`src/rtl/proc_vec_pkg.sv`:
```
// Shared constants for the vector/scalar decode stage: instruction field layout,
// register-bank encoding and scoreboard sizing.
package proc_vec_pkg;

  localparam int REG_ADDR_W  = 3;
  localparam int NUM_REGS    = 1 << REG_ADDR_W;
  localparam int INSTR_W     = 14;

  localparam int MAX_OUT     = 3;
  localparam int STALL_CNT_W = 16;

  localparam int SRC1_MSB    = 5;
  localparam int SRC1_LSB    = 3;
  localparam int SRC2_MSB    = 2;
  localparam int SRC2_LSB    = 0;
  localparam int DEST3_MSB   = 8;
  localparam int DEST3_LSB   = 6;
  localparam int DEST2_MSB   = 9;
  localparam int DEST2_LSB   = 8;
  localparam int OPCODE_MSB  = 13;
  localparam int OPCODE_LSB  = 10;

  typedef enum logic {
    BANK_SCA = 1'b0,
    BANK_VEC = 1'b1
  } bank_e;

  // The short destination form only reaches registers 0..3.
  function automatic logic [REG_ADDR_W-1:0] dest_addr(
    input logic [INSTR_W-1:0] instr,
    input logic               sel_dest
  );
    if (sel_dest) begin
      dest_addr = {1'b0, instr[DEST2_MSB:DEST2_LSB]};
    end else begin
      dest_addr = instr[DEST3_MSB:DEST3_LSB];
    end
  endfunction

endpackage

```
`src/rtl/pend_counter.sv`:
```
// Outstanding-write counter for one register: saturating up/down count with
// clear, status flags and an underflow pulse for writebacks nobody asked for.
module pend_counter #(
  parameter int MAX_OUT = 3,
  parameter int CNT_W   = $clog2(MAX_OUT + 1)
) (
  input  logic clk,
  input  logic rst,
  input  logic clr,
  input  logic inc,
  input  logic dec,
  output logic zero,
  output logic one,
  output logic full,
  output logic underflow
);

  localparam logic [CNT_W-1:0] CNT_MAX = CNT_W'(MAX_OUT);
  localparam logic [CNT_W-1:0] CNT_ONE = CNT_W'(1);

  logic [CNT_W-1:0] count_q;
  logic [CNT_W-1:0] count_d;

  assign zero = (count_q == '0);
  assign one  = (count_q == CNT_ONE);
  assign full = (count_q == CNT_MAX);

  // A simultaneous inc cancels the dec, so that case is not an underflow.
  assign underflow = dec & ~inc & zero;

  always_comb begin
    count_d = count_q;
    if (clr) begin
      count_d = '0;
    end else if (inc && !dec && !full) begin
      count_d = count_q + CNT_ONE;
    end else if (dec && !inc && !zero) begin
      count_d = count_q - CNT_ONE;
    end
  end

  always_ff @(posedge clk) begin
    if (rst) begin
      count_q <= '0;
    end else begin
      count_q <= count_d;
    end
  end

endmodule

```
`src/rtl/id_scoreboard.sv`:
```
// Decode-stage hazard scoreboard for 8 vector + 8 scalar registers.
// Optional macro WB_BYPASS_EN lets a same-cycle final writeback clear a source hazard.
module id_scoreboard
  import proc_vec_pkg::*;
#(
  parameter int MAX_OUT     = proc_vec_pkg::MAX_OUT,
  parameter int STALL_CNT_W = proc_vec_pkg::STALL_CNT_W
) (
  input  logic                   clk,
  input  logic                   rst,
  input  logic                   id_valid,
  input  logic [INSTR_W-1:0]     id_instr,
  input  logic                   id_sel_dest,
  input  logic                   id_rdv,
  input  logic                   id_rds,
  input  logic                   id_wrv,
  input  logic                   id_wrs,
  input  logic                   flush,
  input  logic                   wb_valid,
  input  logic                   wb_is_vec,
  input  logic [REG_ADDR_W-1:0]  wb_dir,
  output logic                   issue,
  output logic                   stall,
  output logic [NUM_REGS-1:0]    pend_v,
  output logic [NUM_REGS-1:0]    pend_s,
  output logic                   wb_err,
  output logic [STALL_CNT_W-1:0] stall_cnt
);

  logic [REG_ADDR_W-1:0] src1;
  logic [REG_ADDR_W-1:0] src2;
  logic [REG_ADDR_W-1:0] dest;

  logic [NUM_REGS-1:0] inc_v, inc_s, dec_v, dec_s;
  logic [NUM_REGS-1:0] zero_v, zero_s, one_v, one_s, full_v, full_s;
  logic [NUM_REGS-1:0] uf_v, uf_s;
  logic [NUM_REGS-1:0] byp_v, byp_s;
  logic [NUM_REGS-1:0] src_pend_v, src_pend_s;

  logic                   hazard;
  logic                   wb_err_q, wb_err_d;
  logic [STALL_CNT_W-1:0] stall_cnt_q, stall_cnt_d;

  logic unused_opcode;
  assign unused_opcode = ^id_instr[OPCODE_MSB:OPCODE_LSB];

  assign src1 = id_instr[SRC1_MSB:SRC1_LSB];
  assign src2 = id_instr[SRC2_MSB:SRC2_LSB];
  assign dest = dest_addr(id_instr, id_sel_dest);

`ifdef WB_BYPASS_EN
  // The write port commits ahead of the read, so a last outstanding write
  // retiring this cycle no longer blocks readers of that register.
  assign byp_v = dec_v;
  assign byp_s = dec_s;
`else
  assign byp_v = '0;
  assign byp_s = '0;
`endif

  assign src_pend_v = ~zero_v & ~(byp_v & one_v);
  assign src_pend_s = ~zero_s & ~(byp_s & one_s);

  always_comb begin
    hazard = 1'b0;
    if (id_rdv && (src_pend_v[src1] || src_pend_v[src2])) begin
      hazard = 1'b1;
    end
    if (id_rds && src_pend_s[src2]) begin
      hazard = 1'b1;
    end
    if (id_wrv && full_v[dest]) begin
      hazard = 1'b1;
    end
    if (id_wrs && full_s[dest]) begin
      hazard = 1'b1;
    end
  end

  assign issue = id_valid & ~hazard;
  assign stall = id_valid & hazard;

  genvar gi;
  generate
    for (gi = 0; gi < NUM_REGS; gi++) begin : g_reg
      assign inc_v[gi] = issue & id_wrv & (dest == REG_ADDR_W'(gi));
      assign inc_s[gi] = issue & id_wrs & (dest == REG_ADDR_W'(gi));
      assign dec_v[gi] = wb_valid & (wb_is_vec == BANK_VEC) & (wb_dir == REG_ADDR_W'(gi));
      assign dec_s[gi] = wb_valid & (wb_is_vec == BANK_SCA) & (wb_dir == REG_ADDR_W'(gi));

      pend_counter #(
        .MAX_OUT (MAX_OUT)
      ) u_cnt_vec (
        .clk       (clk),
        .rst       (rst),
        .clr       (flush),
        .inc       (inc_v[gi]),
        .dec       (dec_v[gi]),
        .zero      (zero_v[gi]),
        .one       (one_v[gi]),
        .full      (full_v[gi]),
        .underflow (uf_v[gi])
      );

      pend_counter #(
        .MAX_OUT (MAX_OUT)
      ) u_cnt_sca (
        .clk       (clk),
        .rst       (rst),
        .clr       (flush),
        .inc       (inc_s[gi]),
        .dec       (dec_s[gi]),
        .zero      (zero_s[gi]),
        .one       (one_s[gi]),
        .full      (full_s[gi]),
        .underflow (uf_s[gi])
      );
    end
  endgenerate

  assign pend_v = ~zero_v;
  assign pend_s = ~zero_s;

  always_comb begin
    wb_err_d    = wb_err_q | (|uf_v) | (|uf_s);
    stall_cnt_d = stall_cnt_q;
    if (stall && (stall_cnt_q != '1)) begin
      stall_cnt_d = stall_cnt_q + STALL_CNT_W'(1);
    end
  end

  // flush only touches the counters; error and stall statistics survive it.
  always_ff @(posedge clk) begin
    if (rst) begin
      wb_err_q    <= 1'b0;
      stall_cnt_q <= '0;
    end else begin
      wb_err_q    <= wb_err_d;
      stall_cnt_q <= stall_cnt_d;
    end
  end

  assign wb_err    = wb_err_q;
  assign stall_cnt = stall_cnt_q;

endmodule
```
`config.mk`:
```
export PLATFORM = asap7
export DESIGN_NAME = id_scoreboard
export DESIGN_NICKNAME = d
export VERILOG_FILES = /design/src/rtl/proc_vec_pkg.sv /design/src/rtl/pend_counter.sv /design/src/rtl/id_scoreboard.sv
export SDC_FILE = /design/constraint.sdc
export NUM_CORES = 1
export LEC_CHECK = 0
export ABC_AREA = 1
export BUFFER_PORTS_ARGS = -buffer_cell BUFx4_ASAP7_75t_R
export CAP_MARGIN = 20
export CORE_UTILIZATION = 55
export CORNER = WC
export CTS_CLUSTER_DIAMETER = 30
export DETAILED_ROUTE_END_ITERATION = 10
export PLACE_DENSITY = 0.85
export SYNTH_ARGS = -nofsm -noshare
export SYNTH_HDL_FRONTEND = slang
export SYNTH_SLANG_ARGS = --single-unit
export TNS_END_PERCENT = 100
```
`constraint.sdc`:
```
# times in ps, capacitances in fF
create_clock -name clk -period 700 [get_ports clk]
set_input_delay 140 -clock clk [delete_from_list [all_inputs] [get_ports clk]]
set_output_delay 140 -clock clk [all_outputs]
set_load 5 [all_outputs]
```
==> results of run 1 <==
[kinds of logic after synthesis]
family,count (synthesis),synth area share (%)
AO/OA/AOI/OAI,155,27.1
buffers and inverters,119,10.3
XOR/XNOR,24,6.09
flip-flops,49,22.6
AND/OR/NAND/NOR,210,33.9
[tightest hold or removal path, delay by kind of cell, from the launching register on]
| family | cells | cell delay [ps] |
|---|---|---|
| compound gates | 2 | 42 |
| flops | 1 | 82 |
[how the worst max path moves through the flow]
| stage | endpoint | slack (ps) | depth (start not counted) | startpoint |
|---|---|---|---|---|
| after floorplan | g_reg[4].u_cnt_sca.count_q[0] | 24 | 15 | id_sel_dest |
| after global placement | g_reg[4].u_cnt_sca.count_q[0] | 11 | 18 | id_instr[8] |
| after detailed placement | g_reg[4].u_cnt_sca.count_q[0] | 0.5 | 16 | id_sel_dest |
| after CTS | stall | 26 | 9 | g_reg[6].u_cnt_vec.count_q[1] |
| after global routing | stall_cnt[6] | 5 | 17 | stall_cnt[1] |
| final | stall | 29 | 9 | g_reg[6].u_cnt_vec.count_q[1] |
[registers in the layout, indices dropped and copies added (netlist names)]
register / cells
stall_cnt: 16
g.u_cnt_sca.count_q: 16
g.u_cnt_vec.count_q: 16
wb_err: 1
[metal layers]
| metal | vias to the layer above | global-route usage (%) |
|---|---|---|
| M1 | 1917 | - |
| M2 | 2522 | 21.0 |
| M3 | 229 | 18.9 |
| M4 | 34 | 2.00 |
| M5 | 0 | 2.12 |
| M6 | 0 | 0 |
| M7 | - | 0 |
[where the power goes]
group          switching (mW)  internal [mW]
Sequential           0.000326         0.0654
Combinational          0.0191         0.0109
Clock                  0.0214         0.0137
[stage by stage]
step | area (um^2) | total power, mW | utilization [%]
detailed placement | 70.9 | 0.0995 | 63.3
CTS | 71.7 | 0.132 | 64.0
finish | 71.7 | 0.132 | 64.0
global placement | 70.9 | 0.0990 | 63.3
floorplan | 63.2 | 0.0912 | -
global route | 71.7 | 0.135 | 64.0
[Yosys cell counts]
library cell and number:
NAND3x1 20, NAND2x2 7, AOI22x1 1, INVx2 3, OA211x2 5, AND3x1 10, DFFHQNx1 49, AOI211x1 6
NAND2x1 44, INVx1 92, OAI21x1 42, BUFx2 15, OR5x1 3, AND5x1 13, BUFx3 3, AND2x4 1
AND2x2 22, NOR2x1 68, NOR3x1 1, INVx4 1, NAND3x2 1, BUFx12f 1, OR3x1 1, AOI21x1 55
OA21x2 2, NOR2x2 6, XOR2x2 24, AO21x1 44, BUFx6f 4, AND3x2 1, OR2x2 12
[final cells by class]
cell class	count	area, um^2
repair buffers	75	7.67
clock buffers	7	0.700
inverters	96	4.29
flip-flops and latches	49	14.3
clock inverters	1	0.0729
multi-input cells	389	42.4
well taps	78	2.27
fillers	597	40.3
==> summary.txt, run 1 <==
Layout
  • Synthesis-to-finish area growth: 13.5%
  • Final-stage net count: ~640
  • Share of cells above drive strength 1: between 20 and 30%
  • Most frequent cells in the layout: INVx1, NOR2x1, BUFx4
  • Final cell count without fillers: 695
  • Number of diodes: 0
  • Commonest non-fill, non-tap cell in the layout: INVx1

Floorplanning
  • Num ports: 63
  • DIE HEIGHT: around 13 um
  • Initial Util: about 56%
  • Num rows: 39
  • Core ar.: between 100 and 150 um^2
  • Die Wd: between 10 and 15 um
  • Die area: roughly 160 um^2

Min path
  • Worst Hold Launch: stall_cnt[4]
  • Worst Hold Path Cells: 2
  • Hold Path Sink: stall_cnt[4]
  • Worst hold path class: reg -> reg

Clock network
  • Htree depth: 2
  • Cts-stage hold buffer count: 0
  • CTS Buf Count: 5
  • Insertion delay to the later sink of the worst-skew pair: approximately 85 ps
  • TritonCTS clock tree: built
  • # Post-CTS Setup Buffers: 0
  • Gates resized, CTS repair: 0
  • Reg clk slew, reported paths: 43 ps
  • Bufs on Longest Clock Path: 2
  • Clock Tree Root: BUFx4
  • CTS Sinks: around 50

Timing
  • Worst setup margin: around 29 ps
  • Max-slew headroom: 36.1%
  • Final Hold Slack: roughly 100 ps
  • Period minus WS final: ~670 ps
  • Slew Viols, Final: 0
  • Final Skew: approximately 6 ps
  • Setup-failing EPs final: 0
  • Period utilization: a little over nine tenths
  • Worst-margin pin slew: a little over 200 ps
  • RSZ-0062 raised after global routing: false
  • Setup TNS: 0 ps
  • Final Hold Viols: 0
  • Fmax: 1490 MHz

Global routing
  • GR Util All Layers: between 9 and 10%
  • Largest net degree at the start of global routing: 31
  • Overflow after GRT: 0
  • First-pass GRT wire length: 1.97 mm
  • Number of global-route vias before repair: 4356

Placed design
  • Inst Count DP: 687
  • Placer Congestion: between 0.5 and 0.6
  • Port-buffer cells: 58
  • Post-DP HPWL: about 1000 um
  • Post-placement worst setup slack: 0.484 ps

Routing
  • Pre-antenna DRT Iters: 4
  • Wire length per cell: between 1.5 and 2 um
  • M4 WL: slightly below 100 um
  • 1st-iter DRT viols: 56
  • Routed vias: between 4000 and 5000
  • DRC violations left: 0
  • Routed wl M3: slightly above 600 um
  • DR top layer: M5
  • Routed vias/inst: ~6.8
  • WL M2: between 400 and 500 um
  • Final ANT Viol Nets: 0
  • DRT Wirelength: between 1 and 1.5 mm

Worst setup path
  • CP bufs+invs: 1
  • RR Startpoint: stall_cnt[1]
  • Critical path class: reg -> out
  • Critical path's slowest cell: DFFHQNx1
  • Family with the most delay on the worst path: simple AND/OR/NAND/NOR gates
  • Worst setup SP type: flip-flop
  • Worst Path Required: ~560 ps
  • Crit path arrival time: 531 ps
  • Worst path max stage delay: about 100 ps
  • Worst r2r dst: stall_cnt[10]
  • CP Cell Sequence: NAND2x1 > NOR2x1 > OAI21x1 > AOI21x1 > NOR2x1 > OAI21x1 > NAND2x1 > OA21x2 > BUFx4
  • Setup crit end kind: primary output
  • Cells on worst reg2reg path: 17
  • Register-to-register setup slack: 34 ps
  • Worst-path fanout max: 7

Synth
  • Mapped Area: approximately 63 um^2
  • Unique cell type count in the Yosys netlist: 31
  • FF+latch count, synth: around 50
  • Avg Synthesized Cell Area: approximately 0.11 um^2
  • Warnings from Yosys: 1
  • Post-synth top area share: roughly 23%
  • Register area share after synthesis: 22.6%
  • Area leader, netlist: DFFHQNx1
  • Mapped Nets: 585
  • Post-Syn Instances: 557
  • Synth area leaders: DFFHQNx1, AOI21x1, NOR2x1, OAI21x1, INVx1

Run
  • Max cap viols: 0

Pwr
  • Peak supply drop: 0.805 mV
  • Pwr Density: about 1800 nW/um^2
  • Leak: between 900 and 1000 nW

Run status
  • Outcome: completed
No activity file was read; power rests on OpenSTA's default activity.
==> run 2, diff against run 1 <==
Settings changed: ABC_AREA 1 to default, BUFFER_PORTS_ARGS -buffer_cell BUFx4_ASAP7_75t_R to -buffer_cell BUFx2_ASAP7_75t_R.
==> summary.txt, run 2 <==
Run status
  • Outcome: completed

Placed design
  • Post-DP HPWL: 1.09 mm (+9.4%)
  • Port-buffer cells: 58 (unchanged)
  • Inst Count DP: 638 (-7.1%)
  • Placer Congestion: 0.621 (+5.8%)

Layout
  • Final-stage net count: 624 (-3.1%)
  • Final cell count without fillers: 671 (-3.5%)
  • Area occupied by multi-input gates: 38.2 um^2 (-9.8%)
  • Fillers: 535 (-10%)
  • Synthesis-to-finish area growth: 18.0%
  • Number of diodes: 0 (unchanged)
  • FF/Latch Area: 14.3 um^2 (unchanged)
  • Share of cells above drive strength 1: 44.6% (+17 points)
  • Most frequent cells in the layout: BUFx2, INVx1, DFFHQNx1
  • Commonest non-fill, non-tap cell in the layout: BUFx2
  • Fin util: 66.7% (+2.7 points)

Timing
  • Setup-failing EPs final: 0 (unchanged)
  • Period utilization: 97.6% (+1.7 points)
  • Period minus WS final: 683 ps (+12.1 ps)
  • Fmax: 1460 MHz (-1.8%)
  • Slew Viols, Final: 0 (unchanged)
  • Final Hold Viols: 0 (unchanged)
  • Setup TNS: 0 ps (unchanged)
  • Worst-margin pin slew: 232 ps (+27.3 ps)
  • Final Skew: 13.5 ps (+7.34 ps)
  • Final Hold Slack: 62.6 ps (-35.1 ps)
  • Max-slew headroom: 27.6% (-8.5 points)

Synth
  • Post-Syn Instances: 490 (-12%)
  • Main synth FF type: DFFHQNx1
  • FF+latch count, synth: 49 (unchanged)
  • Avg Synthesized Cell Area: 0.118 um^2 (+3.6%)
  • Cell with the most instances after synthesis: INVx1
  • Area leader, netlist: DFFHQNx1
  • Warnings from Yosys: 1 (unchanged)
  • Post-synth top cells: INVx1, DFFHQNx1, AND2x2
  • Mapped Area: 57.6 um^2 (-8.8%)
  • Post-synth ARST share: 0% (unchanged)
  • Unique cell type count in the Yosys netlist: 45 (+45%)
  • Synth area leaders: DFFHQNx1, AND2x2, AND3x1, INVx1, AO21x1
  • Mapped Nets: 518 (-11%)
  • Register area share after synthesis: 24.8% (+2.2 points)
  • Post-synth top area share: 24.8% (+2.2 points)

Pwr
  • Net Sw Frac: 30.3% (-0.62 points)
  • Pwr Density: 2080 nW/um^2 (+13%)
  • Power Total: 141 uW (+7.2%)
  • Leak: 942 nW (-4.0%)
  • Internal power: 97.6 uW (+8.3%)
  • Sequential Power Share: 47.0% (-3.0 points)
  • Peak supply drop: 1.25 mV (+55%)
  • NetSw: 42.8 uW (+5.0%)
  • Comb pwr share: 22.4% (-1.0 points)
  • Clk pwr share: 30.6% (+3.9 points)

Routing
  • 1st-iter DRT viols: 91 (+63%)
  • DRC violations left: 0 (unchanged)
  • M4 WL: 185 um (+89%)
  • DR top layer: M5
  • Pre-antenna DRT Iters: 4 (unchanged)
  • Routed vias/inst: 7.48 (+11%)
  • Final ANT Viol Nets: 0 (unchanged)
  • Routed wl M3: 684 um (+12%)
  • WL M2: 457 um (-0.87%)
  • Wire length per cell: 2.09 um (+21%)
  • DRT Wirelength: 1.41 mm (+17%)
  • Routed vias: 5018 (+6.7%)

Worst setup path
  • Worst-path fanout max: 4 (-3)
  • Worst path max stage delay: 114 ps (+13 ps)
  • Worst path depth: 9 (unchanged)
  • Worst Path Required: 560 ps (about the same)
  • CP dominant cell by count: OA211x2
  • CP Cell Sequence: NAND2x2 > OA211x2 > OA211x2 > OR3x1 > BUFx2 > AOI21x1 > NAND2x1 > INVx2 > BUFx3
  • Family with the most delay on the worst path: compound AO/OA/AOI/OAI gates
  • Crit path arrival time: 543 ps (+12 ps)
  • Setup crit end kind: primary output
  • Critical path's slowest cell: DFFHQNx1
  • First element of the critical path: g_reg[6].u_cnt_sca.count_q[0]
  • Worst setup SP type: flip-flop
  • RR Startpoint: stall_cnt[8]
  • Critical path class: reg -> out
  • Cells on worst reg2reg path: 10 (-7)
  • CP bufs+invs: 3 (+2)

Floorplanning
  • Core ar.: 102 um^2 (-9.0%)
  • DIE HEIGHT: 12.2 um (-3.8%)
  • Num rows: 37 (-5.1%)
  • Initial Util: 56.5% (+0.088 points)
  • Num ports: 63 (unchanged)
  • Die Wd: 12.2 um (-3.8%)
  • Die area: 150 um^2 (-7.5%)

Global routing
  • Largest net degree at the start of global routing: 22 (-29%)
  • Number of global-route vias before repair: 4648 (+6.7%)
  • Overflow after GRT: 0 (unchanged)
  • First-pass GRT wire length: 2.17 mm (+10%)
  • GR Util All Layers: 11.2% (+2.1 points)

Clock network
  • Htree depth: 2 (unchanged)
  • CTS Sinks: 49 (unchanged)
  • CTS Buf Count: 5 (unchanged)
  • Clock Tree Root: BUFx2
  • Bufs on Longest Clock Path: 2 (unchanged)
  • TritonCTS clock tree: built
  • Reg clk slew, reported paths: 82 ps (+38 ps)
  • Cts-stage hold buffer count: 0 (unchanged)
  • Insertion delay to the later sink of the worst-skew pair: 96 ps (+11 ps)

Min path
  • Worst Hold Launch: rst
  • Worst hold path class: in -> reg
  • Worst Hold Path Cells: 2 (unchanged)

Run
  • Max cap viols: 0 (unchanged)
[run 2: changes by cell type after synthesis, moves of 14 or more]
cell	previous run	this run
OA21x2	2	24
NAND2x1	44	20
INVx1	92	72
OAI21x1	42	9
AOI21x1	55	17
AND2x2	22	41
OR3x1	1	19
XOR2x2	24	5
NAND3x1	20	4
NOR2x1	68	16
AND3x1	10	40
AO21x1	44	30
[run 2: logic make-up after synthesis]
group	Yosys count	share of synthesized area [%]
adders and majority gates	1	0.228
and+or+nand+nor	195	32.2
xor gates and xnor gates	16	4.46
buffers and inverters	94	8.78
DFF	49	24.8
AOI/OAI and AO/OA	135	29.5
[run 2: power groups by stage]
stage	registers, mW	clock network, mW	logic [mW]
after floorplan	0.0691	0	0.0225
after global routing	0.0666	0.0456	0.0326
final	0.0665	0.0432	0.0317
after detailed placement	0.0692	0	0.0304
after global placement	0.0692	0	0.0300
after CTS	0.0665	0.0435	0.0308
[run 2: worst paths after layout]
| check | end | slack, ps |
|---|---|---|
| setup / recovery | issue | 17 |
| hold reg to reg | stall_cnt[14] | 89 |
| setup reg to reg | stall_cnt[4] | 44 |
| hold / removal | stall_cnt[4] | 63 |
[run 2: through the flow]
step | instance area, um^2 | worst slack [ps]
6_report | 68.0 | 16.9
5_1_grt | 68.0 | -0.252
4_1_cts | 66.7 | 4.01
3_5_place_dp | 65.1 | -29.3
3_3_place_gp | 65.1 | -19.1
2_1_floorplan | 57.6 | 30.7
[run 2: repair_timing]
action / CTS / global route
pin swaps: 0 / 2
setup buffers: 8 / 17
gates resized for setup: 1 / 0
endpoints found under the setup margin: 2 / 2
[run 2: area by class of cell]
cell class                      count  area share [%]
Inverter                           75            4.89
Timing Repair Buffer              118            13.1
Multi-Input combinational cell    347            56.3
Tap cell                           74            3.17
Sequential cell                    49            21.0
Clock inverter                      2           0.343
Clock buffer                        6            1.18
[run 2: per-layer routing]
metal / up-vias / GRT usage [%]
M1: 1940 / -
M2: 2578 / 24.4
M3: 425 / 22.2
M4: 75 / 3.18
M5: 0 / 4.92
M6: 0 / 0
M7: - / 0
==> run 3, diff against run 2 <==
Settings changed: CORE_ASPECT_RATIO from default to 0.5.
==> summary.txt, run 3 (synthesis results as in run 2) <==
Clock network
  • Htree depth: 2 (unchanged)
  • CTS Buf Count: 5 (unchanged)
  • TritonCTS clock tree: built
  • Reg clk slew, reported paths: 47 ps (-34 ps)
  • Clock Tree Root: BUFx4
  • CTS Sinks: 49 (unchanged)
  • Bufs on Longest Clock Path: 2 (unchanged)
  • Insertion delay to the later sink of the worst-skew pair: 89 ps (-8 ps)

Layout
  • Synthesis-to-finish area growth: 14.8%
  • Most frequent cells in the layout: BUFx2, INVx1, DFFHQNx1
  • Final instance area: 66.1 um^2 (-2.7%)
  • Number of diodes: 0 (unchanged)
  • Commonest non-fill, non-tap cell in the layout: BUFx2
  • Share of cells above drive strength 1: 42.8% (-1.7 points)
  • Fin util: 65.3% (-1.4 points)
  • Final cell count without fillers: 631 (-6.0%)
  • Final-stage net count: 606 (-2.9%)

Timing
  • Period minus WS final: 686 ps (+2.62 ps)
  • Setup-failing EPs final: 0 (unchanged)
  • RSZ-0062 raised after global routing: false
  • Slew Viols, Final: 0 (unchanged)
  • Fmax: 1460 MHz (-0.38%)
  • Max-slew headroom: 28.0% (+0.40 points)
  • Worst-margin pin slew: 230 ps (-1.27 ps)
  • Period utilization: 98.0% (+0.37 points)
  • Final Hold Viols: 0 (unchanged)
  • Final Skew: 7.58 ps (-5.89 ps)
  • Setup TNS: 0 ps (unchanged)
  • Worst setup margin: 14.3 ps (-2.62 ps)

Floorplanning
  • Core ar.: 101 um^2 (-0.73%)
  • Num ports: 63 (unchanged)
  • Initial Util: 56.9% (+0.42 points)
  • Die area: 152 um^2 (+1.7%)
  • Num rows: 26 (-30%)
  • DIE HEIGHT: 9.24 um (-24%)
  • Die Wd: 16.5 um (+35%)

Routing
  • Routed vias: 4861 (-3.1%)
  • DRC violations left: 0 (unchanged)
  • Wire length per cell: 2.11 um (+0.59%)
  • Routed vias/inst: 7.70 (+3.0%)
  • Pre-antenna DRT Iters: 4 (unchanged)
  • Final ANT Viol Nets: 0 (unchanged)
  • 1st-iter DRT viols: 101 (+11%)
  • DRT Wirelength: 1.33 mm (-5.4%)

Run status
  • Outcome: completed

Pwr
  • Peak supply drop: 0.834 mV (-33%)
  • Pwr Density: 2190 nW/um^2 (+5.5%)
  • Leak: 917 nW (-2.7%)

Worst setup path
  • CP Cell Sequence: BUFx2 > AND2x4 > AOI22x1 > OR3x1 > AND5x1 > OAI22x1 > BUFx2 > OAI21x1 > INVx1 > BUFx2
  • Critical path's slowest cell: AND5x1
  • Worst r2r dst: stall_cnt[4]
  • Critical Path End: stall
  • Worst Path Required: 560 ps (about the same)
  • RR Startpoint: stall_cnt[8]
  • Worst setup SP type: primary input
  • Critical path class: in -> out
  • Cells on worst reg2reg path: 10 (unchanged)
  • CP bufs+invs: 4 (+1)
  • Family with the most delay on the worst path: simple AND/OR/NAND/NOR gates
  • Register-to-register setup slack: 53 ps (+9 ps)
  • Worst path max stage delay: 68 ps (-47 ps)
  • Worst-path fanout max: 6 (+2)
  • First element of the critical path: id_sel_dest
  • Crit path arrival time: 546 ps (+3 ps)
  • Setup crit end kind: primary output
  • CP dominant cell by count: BUFx2
  • Worst path depth: 10 (+1)

Placed design
  • Port-buffer cells: 58 (unchanged)
  • Inst Count DP: 615 (-3.6%)
  • Post-placement worst setup slack: -8.35 ps (+20.9 ps)
  • Placer Congestion: 0.598 (-3.7%)
  • Post-DP HPWL: 1.07 mm (-1.7%)
  • Area post-placement: 64.3 um^2 (-1.2%)

Min path
  • Worst hold path class: in -> reg

Global routing
  • First-pass GRT wire length: 2.05 mm (-5.5%)
  • Number of global-route vias before repair: 4339 (-6.6%)
  • Largest net degree at the start of global routing: 22 (unchanged)
  • GR Util All Layers: 10.6% (-0.62 points)
  • Overflow after GRT: 0 (unchanged)

Run
  • Max cap viols: 0 (unchanged)
## run 3: cell types whose count changed in the layout (fill, tap and decap cells not counted)
cell and delta:
BUFx2 -18, BUFx3 -5, BUFx4 +5, INVx3 +1
INVx2 -1
## run 3: repair_timing
| item | in CTS | in global routing |
|---|---|---|
| pin swaps | 0 | 1 |
| resized for setup | 0 | 4 |
| endpoints found under the setup margin | 2 | 2 |
| setup buffers | 3 | 5 |
| hold endpoints to repair | 0 | 0 |
| hold buffers | 0 | 0 |
## run 3: routing by layer
metal  vias up  track usage [%]  routed length, um
M2        2538             25.8                476
M6           0                0                  6
M5           6             2.27                 37
M7           -                0                  0
M4          48             4.05                229
M3         365             19.4                579
M1        1904                -                  -
## run 3: how the worst min path moves through the flow
stage / to / depth (start not counted) / from
4_1_cts: stall_cnt[9] / 2 / rst
2_1_floorplan: stall_cnt[14] / 1 / stall_cnt[14]
5_1_grt: stall_cnt[9] / 2 / rst
3_5_place_dp: stall_cnt[14] / 1 / stall_cnt[14]
6_report: stall_cnt[9] / 2 / rst
3_3_place_gp: stall_cnt[14] / 1 / stall_cnt[14]
## run 3: where the power goes
part           internal, mW  total, mW  switching (mW)
logic                0.0126     0.0311          0.0177
registers            0.0655     0.0663        0.000631
clock network        0.0232     0.0477          0.0245
## run 3: through the flow
stage / power [mW] / hold slack [ps]
after floorplan: 0.0916 / 86.3
after global placement: 0.0991 / 91.6
after detailed placement: 0.0993 / 92.1
after CTS: 0.145 / 77.7
after global routing: 0.148 / 75.5
final: 0.145 / 78.8
## run 3: cell type report
| type | count | area [um^2] |
|---|---|---|
| Clock buffer | 6 | 0.948 |
| Clock inverter | 2 | 0.233 |
| Fill cell | 531 | 35.1 |
| Inverter | 75 | 3.34 |
| Multi-Input combinational cell | 347 | 38.2 |
| Sequential cell | 49 | 14.3 |
| Tap cell | 52 | 1.52 |
| Timing Repair Buffer | 100 | 7.54 |
## run 3: worst reg2reg max path: cells and delay by family, from the launching register on
family | cells | stage delay, ps
compound gates | 1 | 68
buf+inv | 1 | 50
simple gates | 7 | 342
flops | 1 | 104
xor+xnor | 1 | 62
